===== config.mk =====
export PLATFORM = asap7
export DESIGN_NAME = calc_sequencer
export DESIGN_NICKNAME = d
export VERILOG_FILES = /design/src/rtl/calc_pkg.sv /design/src/rtl/calc_stack.sv /design/src/rtl/calc_sequencer.sv
export SDC_FILE = /design/constraint.sdc
export NUM_CORES = 1
export LEC_CHECK = 0
export ABC_AREA = 1
export BUFFER_PORTS_ARGS = -buffer_cell BUFx4_ASAP7_75t_R
export CORE_MARGIN = 2
export CORE_UTILIZATION = 55
export CORNER = BC
export CTS_CLUSTER_SIZE = 16
export DETAILED_ROUTE_END_ITERATION = 6
export PLACE_DENSITY = 0.84
export SYNTH_ARGS = -nofsm -noshare
export SYNTH_HDL_FRONTEND = slang
export SYNTH_HIERARCHICAL = 1
export SYNTH_MINIMUM_KEEP_SIZE = 0
export SYNTH_SLANG_ARGS = --single-unit

===== constraint.sdc =====
# times in ps, capacitances in fF
create_clock -name clk -period 620 [get_ports clk]
set_input_delay 31 -clock clk [delete_from_list [all_inputs] [get_ports clk]]
set_output_delay 31 -clock clk [all_outputs]
set_load 2 [all_outputs]

===== src/rtl/calc_pkg.sv =====
// calc_pkg: shared token codes, ALU opcodes, FSM states and error codes
// for the stack calculator sequencer.
package calc_pkg;
   typedef enum logic [2:0] {
      S_IDLE, S_FLUSH, S_OPER, S_ALU, S_WRITE, S_DONE, S_ERR
   } state_t;
   localparam logic [3:0] TOK_ADD = 4'hA;
   localparam logic [3:0] TOK_SUB = 4'hB;
   localparam logic [3:0] TOK_MUL = 4'hC;
   localparam logic [3:0] TOK_DIV = 4'hD;
   localparam logic [3:0] TOK_EQ  = 4'hE;
   localparam logic [3:0] TOK_ENT = 4'hF;
   localparam logic [1:0] OP_ADD = 2'd0;
   localparam logic [1:0] OP_SUB = 2'd1;
   localparam logic [1:0] OP_MUL = 2'd2;
   localparam logic [1:0] OP_DIV = 2'd3;
   localparam logic [1:0] ERR_NONE    = 2'd0;
   localparam logic [1:0] ERR_UNDER   = 2'd1;
   localparam logic [1:0] ERR_OVER    = 2'd2;
   localparam logic [1:0] ERR_ILLEGAL = 2'd3;
   // Operator tokens A..D map onto opcodes 0..3; the low two bits offset by 2 do it.
   function automatic logic [1:0] tok_to_op(input logic [3:0] t);
      return t[1:0] + 2'd2;
   endfunction
endpackage


===== src/rtl/calc_stack.sv =====
// calc_stack: register-array LIFO with single push and double pop.
// Ports: clk, reset (sync, active-high), push, pop2, din -> top, second, depth, full.
// Entry 0 is always the top, so pushes shift down and pop2 shifts up by two.
module calc_stack
   import calc_pkg::*;
#(
   parameter int W = 32,
   parameter int DEPTH = 8,
   localparam int DW = $clog2(DEPTH + 1)
) (
   input  logic          clk,
   input  logic          reset,
   input  logic          push,
   input  logic          pop2,
   input  logic [W-1:0]  din,
   output logic [W-1:0]  top,
   output logic [W-1:0]  second,
   output logic [DW-1:0] depth,
   output logic          full
);
   logic [W-1:0] mem [DEPTH];
   always_ff @(posedge clk) begin
      if (reset) begin
         depth <= '0;
         for (int i = 0; i < DEPTH; i++) mem[i] <= '0;
      end else if (pop2) begin
         for (int i = 0; i < DEPTH - 2; i++) mem[i] <= mem[i+2];
         depth <= depth - DW'(2);
      end else if (push) begin
         mem[0] <= din;
         for (int i = 1; i < DEPTH; i++) mem[i] <= mem[i-1];
         depth <= depth + DW'(1);
      end
   end
   assign top = mem[0];
   assign second = mem[1];
   assign full = depth == DW'(DEPTH);
endmodule


===== src/rtl/calc_sequencer.sv =====
// calc_sequencer: RPN evaluation controller between keypad decoder and a multi-cycle ALU.
// Ports: clk, reset (sync, active-high); token in: tok_valid, tok, tok_ready;
//        ALU handshake: alu_req, alu_op, alu_a, alu_b, alu_ack, alu_result;
//        status: answer, answer_valid, error, err_code, depth.
// Build option: define CALC_SEQ_DIV_EN to let token D issue a divide; otherwise D is illegal.
module calc_sequencer
   import calc_pkg::*;
#(
   parameter int W = 32,
   parameter int DEPTH = 8,
   localparam int DW = $clog2(DEPTH + 1)
) (
   input  logic          clk,
   input  logic          reset,
   input  logic          tok_valid,
   input  logic [3:0]    tok,
   output logic          tok_ready,
   output logic          alu_req,
   output logic [1:0]    alu_op,
   output logic [W-1:0]  alu_a,
   output logic [W-1:0]  alu_b,
   input  logic          alu_ack,
   input  logic [W-1:0]  alu_result,
   output logic [W-1:0]  answer,
   output logic          answer_valid,
   output logic          error,
   output logic [1:0]    err_code,
   output logic [DW-1:0] depth
);
`ifdef CALC_SEQ_DIV_EN
   localparam logic DIV_EN = 1'b1;
`else
   localparam logic DIV_EN = 1'b0;
`endif
   state_t state;
   logic [3:0] op_q;
   logic [W-1:0] acc, res_q, top, second;
   logic pending, full, push, pop2;
   // Stack controls are decoded from the state so they line up with the FSM's own checks.
   assign push = (state == S_FLUSH && !full) || state == S_WRITE;
   assign pop2 = state == S_OPER && depth >= DW'(2);
   calc_stack #(.W(W), .DEPTH(DEPTH)) u_stack (
      .clk(clk), .reset(reset), .push(push), .pop2(pop2),
      .din(state == S_WRITE ? res_q : acc),
      .top(top), .second(second), .depth(depth), .full(full)
   );
   assign tok_ready = state == S_IDLE;
   assign alu_req = state == S_ALU;
   assign answer_valid = state == S_DONE;
   assign error = state == S_ERR;
   always_ff @(posedge clk) begin
      if (reset) begin
         state <= S_IDLE;
         op_q <= '0;
         acc <= '0;
         pending <= 1'b0;
         res_q <= '0;
         alu_op <= OP_ADD;
         alu_a <= '0;
         alu_b <= '0;
         answer <= '0;
         err_code <= ERR_NONE;
      end else begin
         case (state)
            S_IDLE: if (tok_valid) begin
               if (tok <= 4'd9) begin
                  acc <= acc * W'(10) + W'(tok);
                  pending <= 1'b1;
               end else begin
                  op_q <= tok;
                  if (tok == TOK_DIV && !DIV_EN) begin
                     state <= S_ERR;
                     err_code <= ERR_ILLEGAL;
                  end else if (pending) begin
                     state <= S_FLUSH;
                  end else if (tok == TOK_EQ) begin
                     if (depth == '0) begin
                        state <= S_ERR;
                        err_code <= ERR_UNDER;
                     end else begin
                        answer <= top;
                        state <= S_DONE;
                     end
                  end else if (tok != TOK_ENT) begin
                     state <= S_OPER;
                  end
               end
            end
            S_FLUSH: if (full) begin
               state <= S_ERR;
               err_code <= ERR_OVER;
            end else begin
               // The pushed value becomes the top, so an equal resolves to acc itself.
               acc <= '0;
               pending <= 1'b0;
               if (op_q == TOK_EQ) answer <= acc;
               state <= op_q == TOK_ENT ? S_IDLE : op_q == TOK_EQ ? S_DONE : S_OPER;
            end
            S_OPER: if (depth < DW'(2)) begin
               state <= S_ERR;
               err_code <= ERR_UNDER;
            end else begin
               alu_a <= second;
               alu_b <= top;
               alu_op <= tok_to_op(op_q);
               state <= S_ALU;
            end
            S_ALU: if (alu_ack) begin
               res_q <= alu_result;
               state <= S_WRITE;
            end
            S_WRITE: state <= S_IDLE;
            default: state <= state;
         endcase
      end
   end
endmodule


==> impl_metrics.json, run 1 <==
{
  "worst_hold_slack_ps": 4.28,
  "clk_pin_slew_ps": 12,
  "slew_headroom_pct": 15.0,
  "avgViaCountPerCell": 7.46,
  "finalNetCount": 3037,
  "hpwl_um": 5450,
  "tightest_slew_ps": 272,
  "grt_overflow": 0,
  "tritoncts.num_buffers": 31,
  "crit_type": "flip-flop to flip-flop",
  "ff_latch_area_um2": 126,
  "drt_iter0_drc": 515,
  "ys.flop_type": "DFFHQNx1",
  "drc": 0,
  "post-place-ws_ps": 182,
  "start_kind": "flip-flop",
  "cts_setup_buffers": 0,
  "die_w_um": 29.5,
  "syn_avg_cell_area_um2": 0.123,
  "io_pins": 148,
  "synth.net_count": 2967,
  "grt_pass1_vias": 22600,
  "grt_max_degree": 136,
  "setup_viol": 0,
  "ys_seq_elements": 432,
  "num_antenna_cells": 0,
  "clk_latency_ps": 77,
  "synthTopCellsByArea": "DFFHQNx1, NAND2x1, OAI21x1, NOR2x1, AO21x1",
  "wl_per_cell_um": 2.33,
  "multi_input_area_um2": 197,
  "cts_resized": 0,
  "drt-pass1-iter-count": 4,
  "final_common_cell": "DFFHQNx1",
  "die_area_um2": 873,
  "die_y_um": 29.5,
  "drt_wl_total_um": 7540,
  "synthArstFlopShare_pct": 0,
  "crit_path_end_kind": "flip-flop",
  "grt_pass1_wl_um": 11800,
  "vias": 24100,
  "yosysTopAreaCell": "DFFHQNx1",
  "start_util_pct": 55.5,
  "rows": 94,
  "p_leak_nw": 248,
  "hold_viol": 0,
  "period_needed_ps": 543,
  "synth_cell_types": 41,
  "cts_tree": "built",
  "status": "completed",
  "clockBufferDepth": 3,
  "hold_class": "input port to flip-flop",
  "min_period_over_period_pct": 87.5,
  "syn_to_final_growth_pct": 6.10,
  "drv_cap": 0,
  "gr-usage-all-layers_pct": 10.2,
  "io_buffers": 147,
  "synth.top_cell.area_share_pct": 35.1,
  "drive_gt1_share_pct": 24.0,
  "critPathMaxFanout": 99,
  "tns_ps": 0,
  "rsz0062_at_grt": "false",
  "hold_buffers": 70,
  "worst_slack_ps": 77.2,
  "ant_nets": 0,
  "htreeDepth": 1,
  "skew_ps": 8.58,
  "syn_area_um2": 359,
  "coreArea_um2": 647,
  "nFillCells": 3041,
  "timing.fmax_mhz": 1840,
  "required_ps": 688,
  "cp.arrival_ps": 610,
  "clkSinkCount": 432,
  "ys_warn_count": 33,
  "drv_slew": 0,
  "cellPowerDensity_nw_per_um2": 10300,
  "ir_worst_vdd_mv": 6.98,
  "syn_inst": 2925,
  "final_cell_mix": "DFFHQNx1, INVx1, NAND2x1",
  "ys_seq_area_share_pct": 35.1,
  "cts_root_buf": "BUFx8",
  "gp_congestion": 0.591
}
critical path, stage by stage, from the launching register on:
cell,delay (ps)
DFFHQNx1,51
INVx1,27
OR3x1,27
AND2x4,40
INVx2,31
AND3x4,48
BUFx6f,59
NAND2x1,41
OAI21x1,13
final timing paths:
check	depth (start not counted)	start	end	slack, ps
max	8	u_stack/depth[1]$_SDFFE_PP0P_	u_stack/mem[1][37]$_SDFFCE_PN0P_	77
min	4	alu_result[28]	res_q[28]$_SDFFE_PP0P_	4
max reg2reg	8	u_stack/depth[1]$_SDFFE_PP0P_	u_stack/mem[1][37]$_SDFFCE_PN0P_	77
min reg2reg	1	u_stack/mem[3][35]$_SDFFCE_PP0P_	u_stack/mem[3][35]$_SDFFCE_PP0P_	34
synth_stat cells (all sizes together), types with 23 or more instances:
cell and count:
INV 437, DFFHQN 432, NAND2 418, NOR2 325, OAI21 252, AO21 231, BUF 190, OA21 187
XOR2 77, OA211 71, AOI21 67, OAI22 64, AND2 33, AOI22 32, NAND3 23
power breakdown:
part | switching, W | internal, W
clock | 0.000377 | 0.000454
combinational | 0.00102 | 0.000630
sequential | 0.0000898 | 0.00134
total | 0.00149 | 0.00243
sequential cells by signal, summed over array words and instances, names as in the netlist:
register and flops:
err_code 2, alu_op 2, alu_b 32, u_stack/mem 256
alu_a 32, state 3, pending 1, acc 32
op_q 4, res_q 32, u_stack/depth 4, answer 32
final cells by class:
class,count,area share [%]
repair buffers,227,5.59
multi-input cells,1866,51.7
inverters,437,5.11
clock inverters,1,0.0919
flip-flops and latches,432,33.1
well taps,236,1.81
clock buffers,33,2.58
metrics by stage:
step / power (W) / cells / utilization (%) / cell area (um2)
2_1_floorplan: 0.00292 / 2925 / - / 359
3_3_place_gp: 0.00305 / 3128 / 56.5 / 366
3_5_place_dp: 0.00308 / 3128 / 56.5 / 366
4_1_cts: 0.00390 / 3232 / 58.9 / 381
5_1_grt: 0.00402 / 3232 / 58.9 / 381
6_report: 0.00392 / 3232 / 58.9 / 381
cells by family after synthesis:
group	share of synthesized area (%)
AOI/OAI and AO/OA	28.0
and+or+nand+nor	22.2
buffers and inverters	10.1
DFF	35.1
xor gates and xnor gates	4.44
adders and majority gates	0.187
routing by layer:
layer / wire length, um / up-vias / global-route usage [%] / share of wire [%]
M1: - / 9467 / - / -
M2: 2710 / 13100 / 23.2 / 36
M3: 3840 / 1335 / 21.9 / 51
M4: 768 / 199 / 2.17 / 10
M5: 218 / 0 / 1.70 / 2.9
M6: 0 / 0 / 0 / 0
M7: 0 / - / 0 / 0
No activity file was read; power rests on OpenSTA's default activity.
==> inputs of run 2 (changes only) <==
ABC_AREA = default   (was 1)
PLACE_DENSITY = 0.76   (was 0.84)
==> run 2 against run 1 <==
  * Wire length up 12%
  * Die area up 1.8%
  * Setup slack gained 71 ps
  * Via count grew 12%
  * Register-to-register slack improved by 71 ps
  * Largest cell class unchanged
  * First-iteration DRC count is 73% higher
  * Critical endpoint is now acc[27]$_SDFFE_PP0P_
  * Fmax increased by 15%
  * Sequential cell count unchanged
  * Final area is 1.6% higher
==> impl_metrics.json, run 2 <==
{
  "num_antenna_cells": 0,
  "die_area_um2": 889,
  "grt_max_degree": 124,
  "slew_headroom_pct": 19.9,
  "clockBufferDepth": 3,
  "period_needed_ps": 472,
  "largest_reg_flops": 256,
  "setup_viol": 0,
  "hpwl_um": 5670,
  "start_util_pct": 55.5,
  "dr_wl_m3_um": 4160,
  "dr_wl_m4_um": 906,
  "gr-usage-all-layers_pct": 10.8,
  "drc": 0,
  "cts_tree": "built",
  "clk_pin_slew_ps": 12,
  "yosysTopAreaCell": "DFFHQNx1",
  "hold_class": "input port to flip-flop",
  "crit_path_end_kind": "flip-flop",
  "grt_pass1_wl_um": 12900,
  "vias": 26900,
  "drv_slew": 0,
  "crit_type": "flip-flop to flip-flop",
  "start_kind": "flip-flop",
  "rows": 95,
  "grt_overflow": 0,
  "clk_latency_ps": 80,
  "syn_inst": 3002,
  "ys_warn_count": 33,
  "synth.top_cell.area_share_pct": 34.4,
  "cts_root_buf": "BUFx8",
  "avgViaCountPerCell": 8.19,
  "ant_nets": 0,
  "drt_wl_total_um": 8430,
  "htreeDepth": 1,
  "synthTopCellsByArea": "DFFHQNx1, OA211x2, NAND2x1, AO21x1, AND2x2",
  "synth.net_count": 3044,
  "rsz0062_at_grt": "false",
  "wl_per_cell_um": 2.57,
  "drive_gt1_share_pct": 42.1,
  "cellPowerDensity_nw_per_um2": 13700,
  "synth_common_cells": "DFFHQNx1, OA211x2, INVx1",
  "cp.arrival_ps": 534,
  "wl_m2_um": 3130,
  "regMostFlops": "u_stack/mem",
  "ys_seq_area_share_pct": 34.4,
  "post-place-ws_ps": 157,
  "hold_viol": 0,
  "tns_ps": 0,
  "syn_to_final_growth_pct": 5.54,
  "synth_cell_types": 54,
  "grt_pass1_vias": 23900,
  "critPathMaxFanout": 9,
  "ir_worst_vdd_mv": 6.38,
  "worst_slack_ps": 148,
  "stdcell_area_um2": 387,
  "status": "completed",
  "final_cell_mix": "DFFHQNx1, OA211x2, INVx1",
  "yosysMostFrequentCell": "DFFHQNx1",
  "ys.flop_type": "DFFHQNx1",
  "ys_seq_elements": 432,
  "min_period_over_period_pct": 76.1,
  "io_pins": 148,
  "drt_iter0_drc": 890,
  "die_w_um": 29.8,
  "io_buffers": 147,
  "finalNetCount": 3091,
  "p_leak_nw": 276,
  "skew_ps": 13.1,
  "die_y_um": 29.8,
  "required_ps": 682,
  "syn_avg_cell_area_um2": 0.122,
  "syn_area_um2": 366,
  "coreArea_um2": 661,
  "cts_resized": 0,
  "clkSinkCount": 432,
  "tritoncts.num_buffers": 30,
  "drv_cap": 0,
  "timing.fmax_mhz": 2120,
  "final_common_cell": "DFFHQNx1",
  "synthArstFlopShare_pct": 0,
  "tightest_slew_ps": 256,
  "drt-pass1-iter-count": 5,
  "dpl-instance-area_um2": 370,
  "gp_congestion": 0.579
}
run 2: cell types whose count changed after synthesis, sizes merged, moves of 48 or more:
cell / previous run / this run
OR2: 3 / 67
OAI22: 64 / 14
INV: 437 / 383
XNOR2: 22 / 70
NAND2: 418 / 329
AND2: 33 / 249
OR3: 2 / 91
BUF: 190 / 259
OA21: 187 / 100
OAI21: 252 / 26
OA211: 71 / 407
NOR2: 325 / 41
run 2: cell type report:
class                      count  area [um2]
fill                        3322         274
multi-input combinational   1928         202
sequential                   432         126
timing repair buffer         274        25.0
inverter                     383        16.9
clock buffer                  30        9.19
tap                          238        6.94
clock inverter                 1       0.379
run 2: power breakdown:
part	leakage [nW]	internal (W)	switching, W	total [W]
Sequential	70.8	0.00163	0.000200	0.00183
Combinational	195	0.00144	0.00123	0.00266
Clock	9.47	0.000429	0.000377	0.000807
Total	276	0.00349	0.00180	0.00530
run 2: cells by family after synthesis:
logic type      share of synthesized area [%]
xor+xnor                                 4.43
fa+ha+maj                               0.541
flops                                    34.4
simple gates                             21.2
buf+inv                                  10.5
compound gates                           29.0
run 2: what timing repair did:
action                    CTS  global route
hold buffers               93            10
hold endpoints to repair   56            10
setup buffers               0             0
run 2: critical path: stages, from the launching register on:
cell,delay [ps]
DFFHQNx1,66
XNOR2x2,39
OR3x4,36
FAx1,27
AO32x1,25
AO22x1,22
OAI21x1,21
AO22x1,33
XNOR2x2,27
AND5x2,37
AND4x2,32
AND5x2,31
AND2x2,19
XNOR2x2,26
OAI22x1,10
run 2: metal layers:
metal	vias to the layer above	share of wire, %	track usage [%]
M1	10200	-	-
M2	14700	37	25.6
M3	1813	49	22.2
M4	205	11	2.74
M5	2	2.7	1.94
M6	0	0.036	0
M7	-	0	0
run 2: per-stage QoR:
| stage | utilization (%) | total power (W) | hold slack, ps | std cells |
|---|---|---|---|---|
| finish | 58.5 | 0.00530 | 5.25 | 3286 |
| global route | 58.5 | 0.00545 | 0.559 | 3286 |
| CTS | 58.4 | 0.00526 | 0.103 | 3276 |
| detailed placement | 56.0 | 0.00445 | 36.9 | 3152 |
| global placement | 56.0 | 0.00442 | 36.3 | 3152 |
| floorplan | - | 0.00426 | 35.2 | 3002 |
run 2: final timing paths:
path	cells after the start	slack, ps	endpoint	startpoint
setup / recovery	14	148	acc[27]$_SDFFE_PP0P_	acc[3]$_SDFFE_PP0P_
hold / removal	4	5	res_q[5]$_SDFFE_PP0P_	alu_result[5]
setup reg to reg	14	148	acc[27]$_SDFFE_PP0P_	acc[3]$_SDFFE_PP0P_
hold reg to reg	1	37	op_q[3]$_SDFFE_PP0P_	op_q[3]$_SDFFE_PP0P_
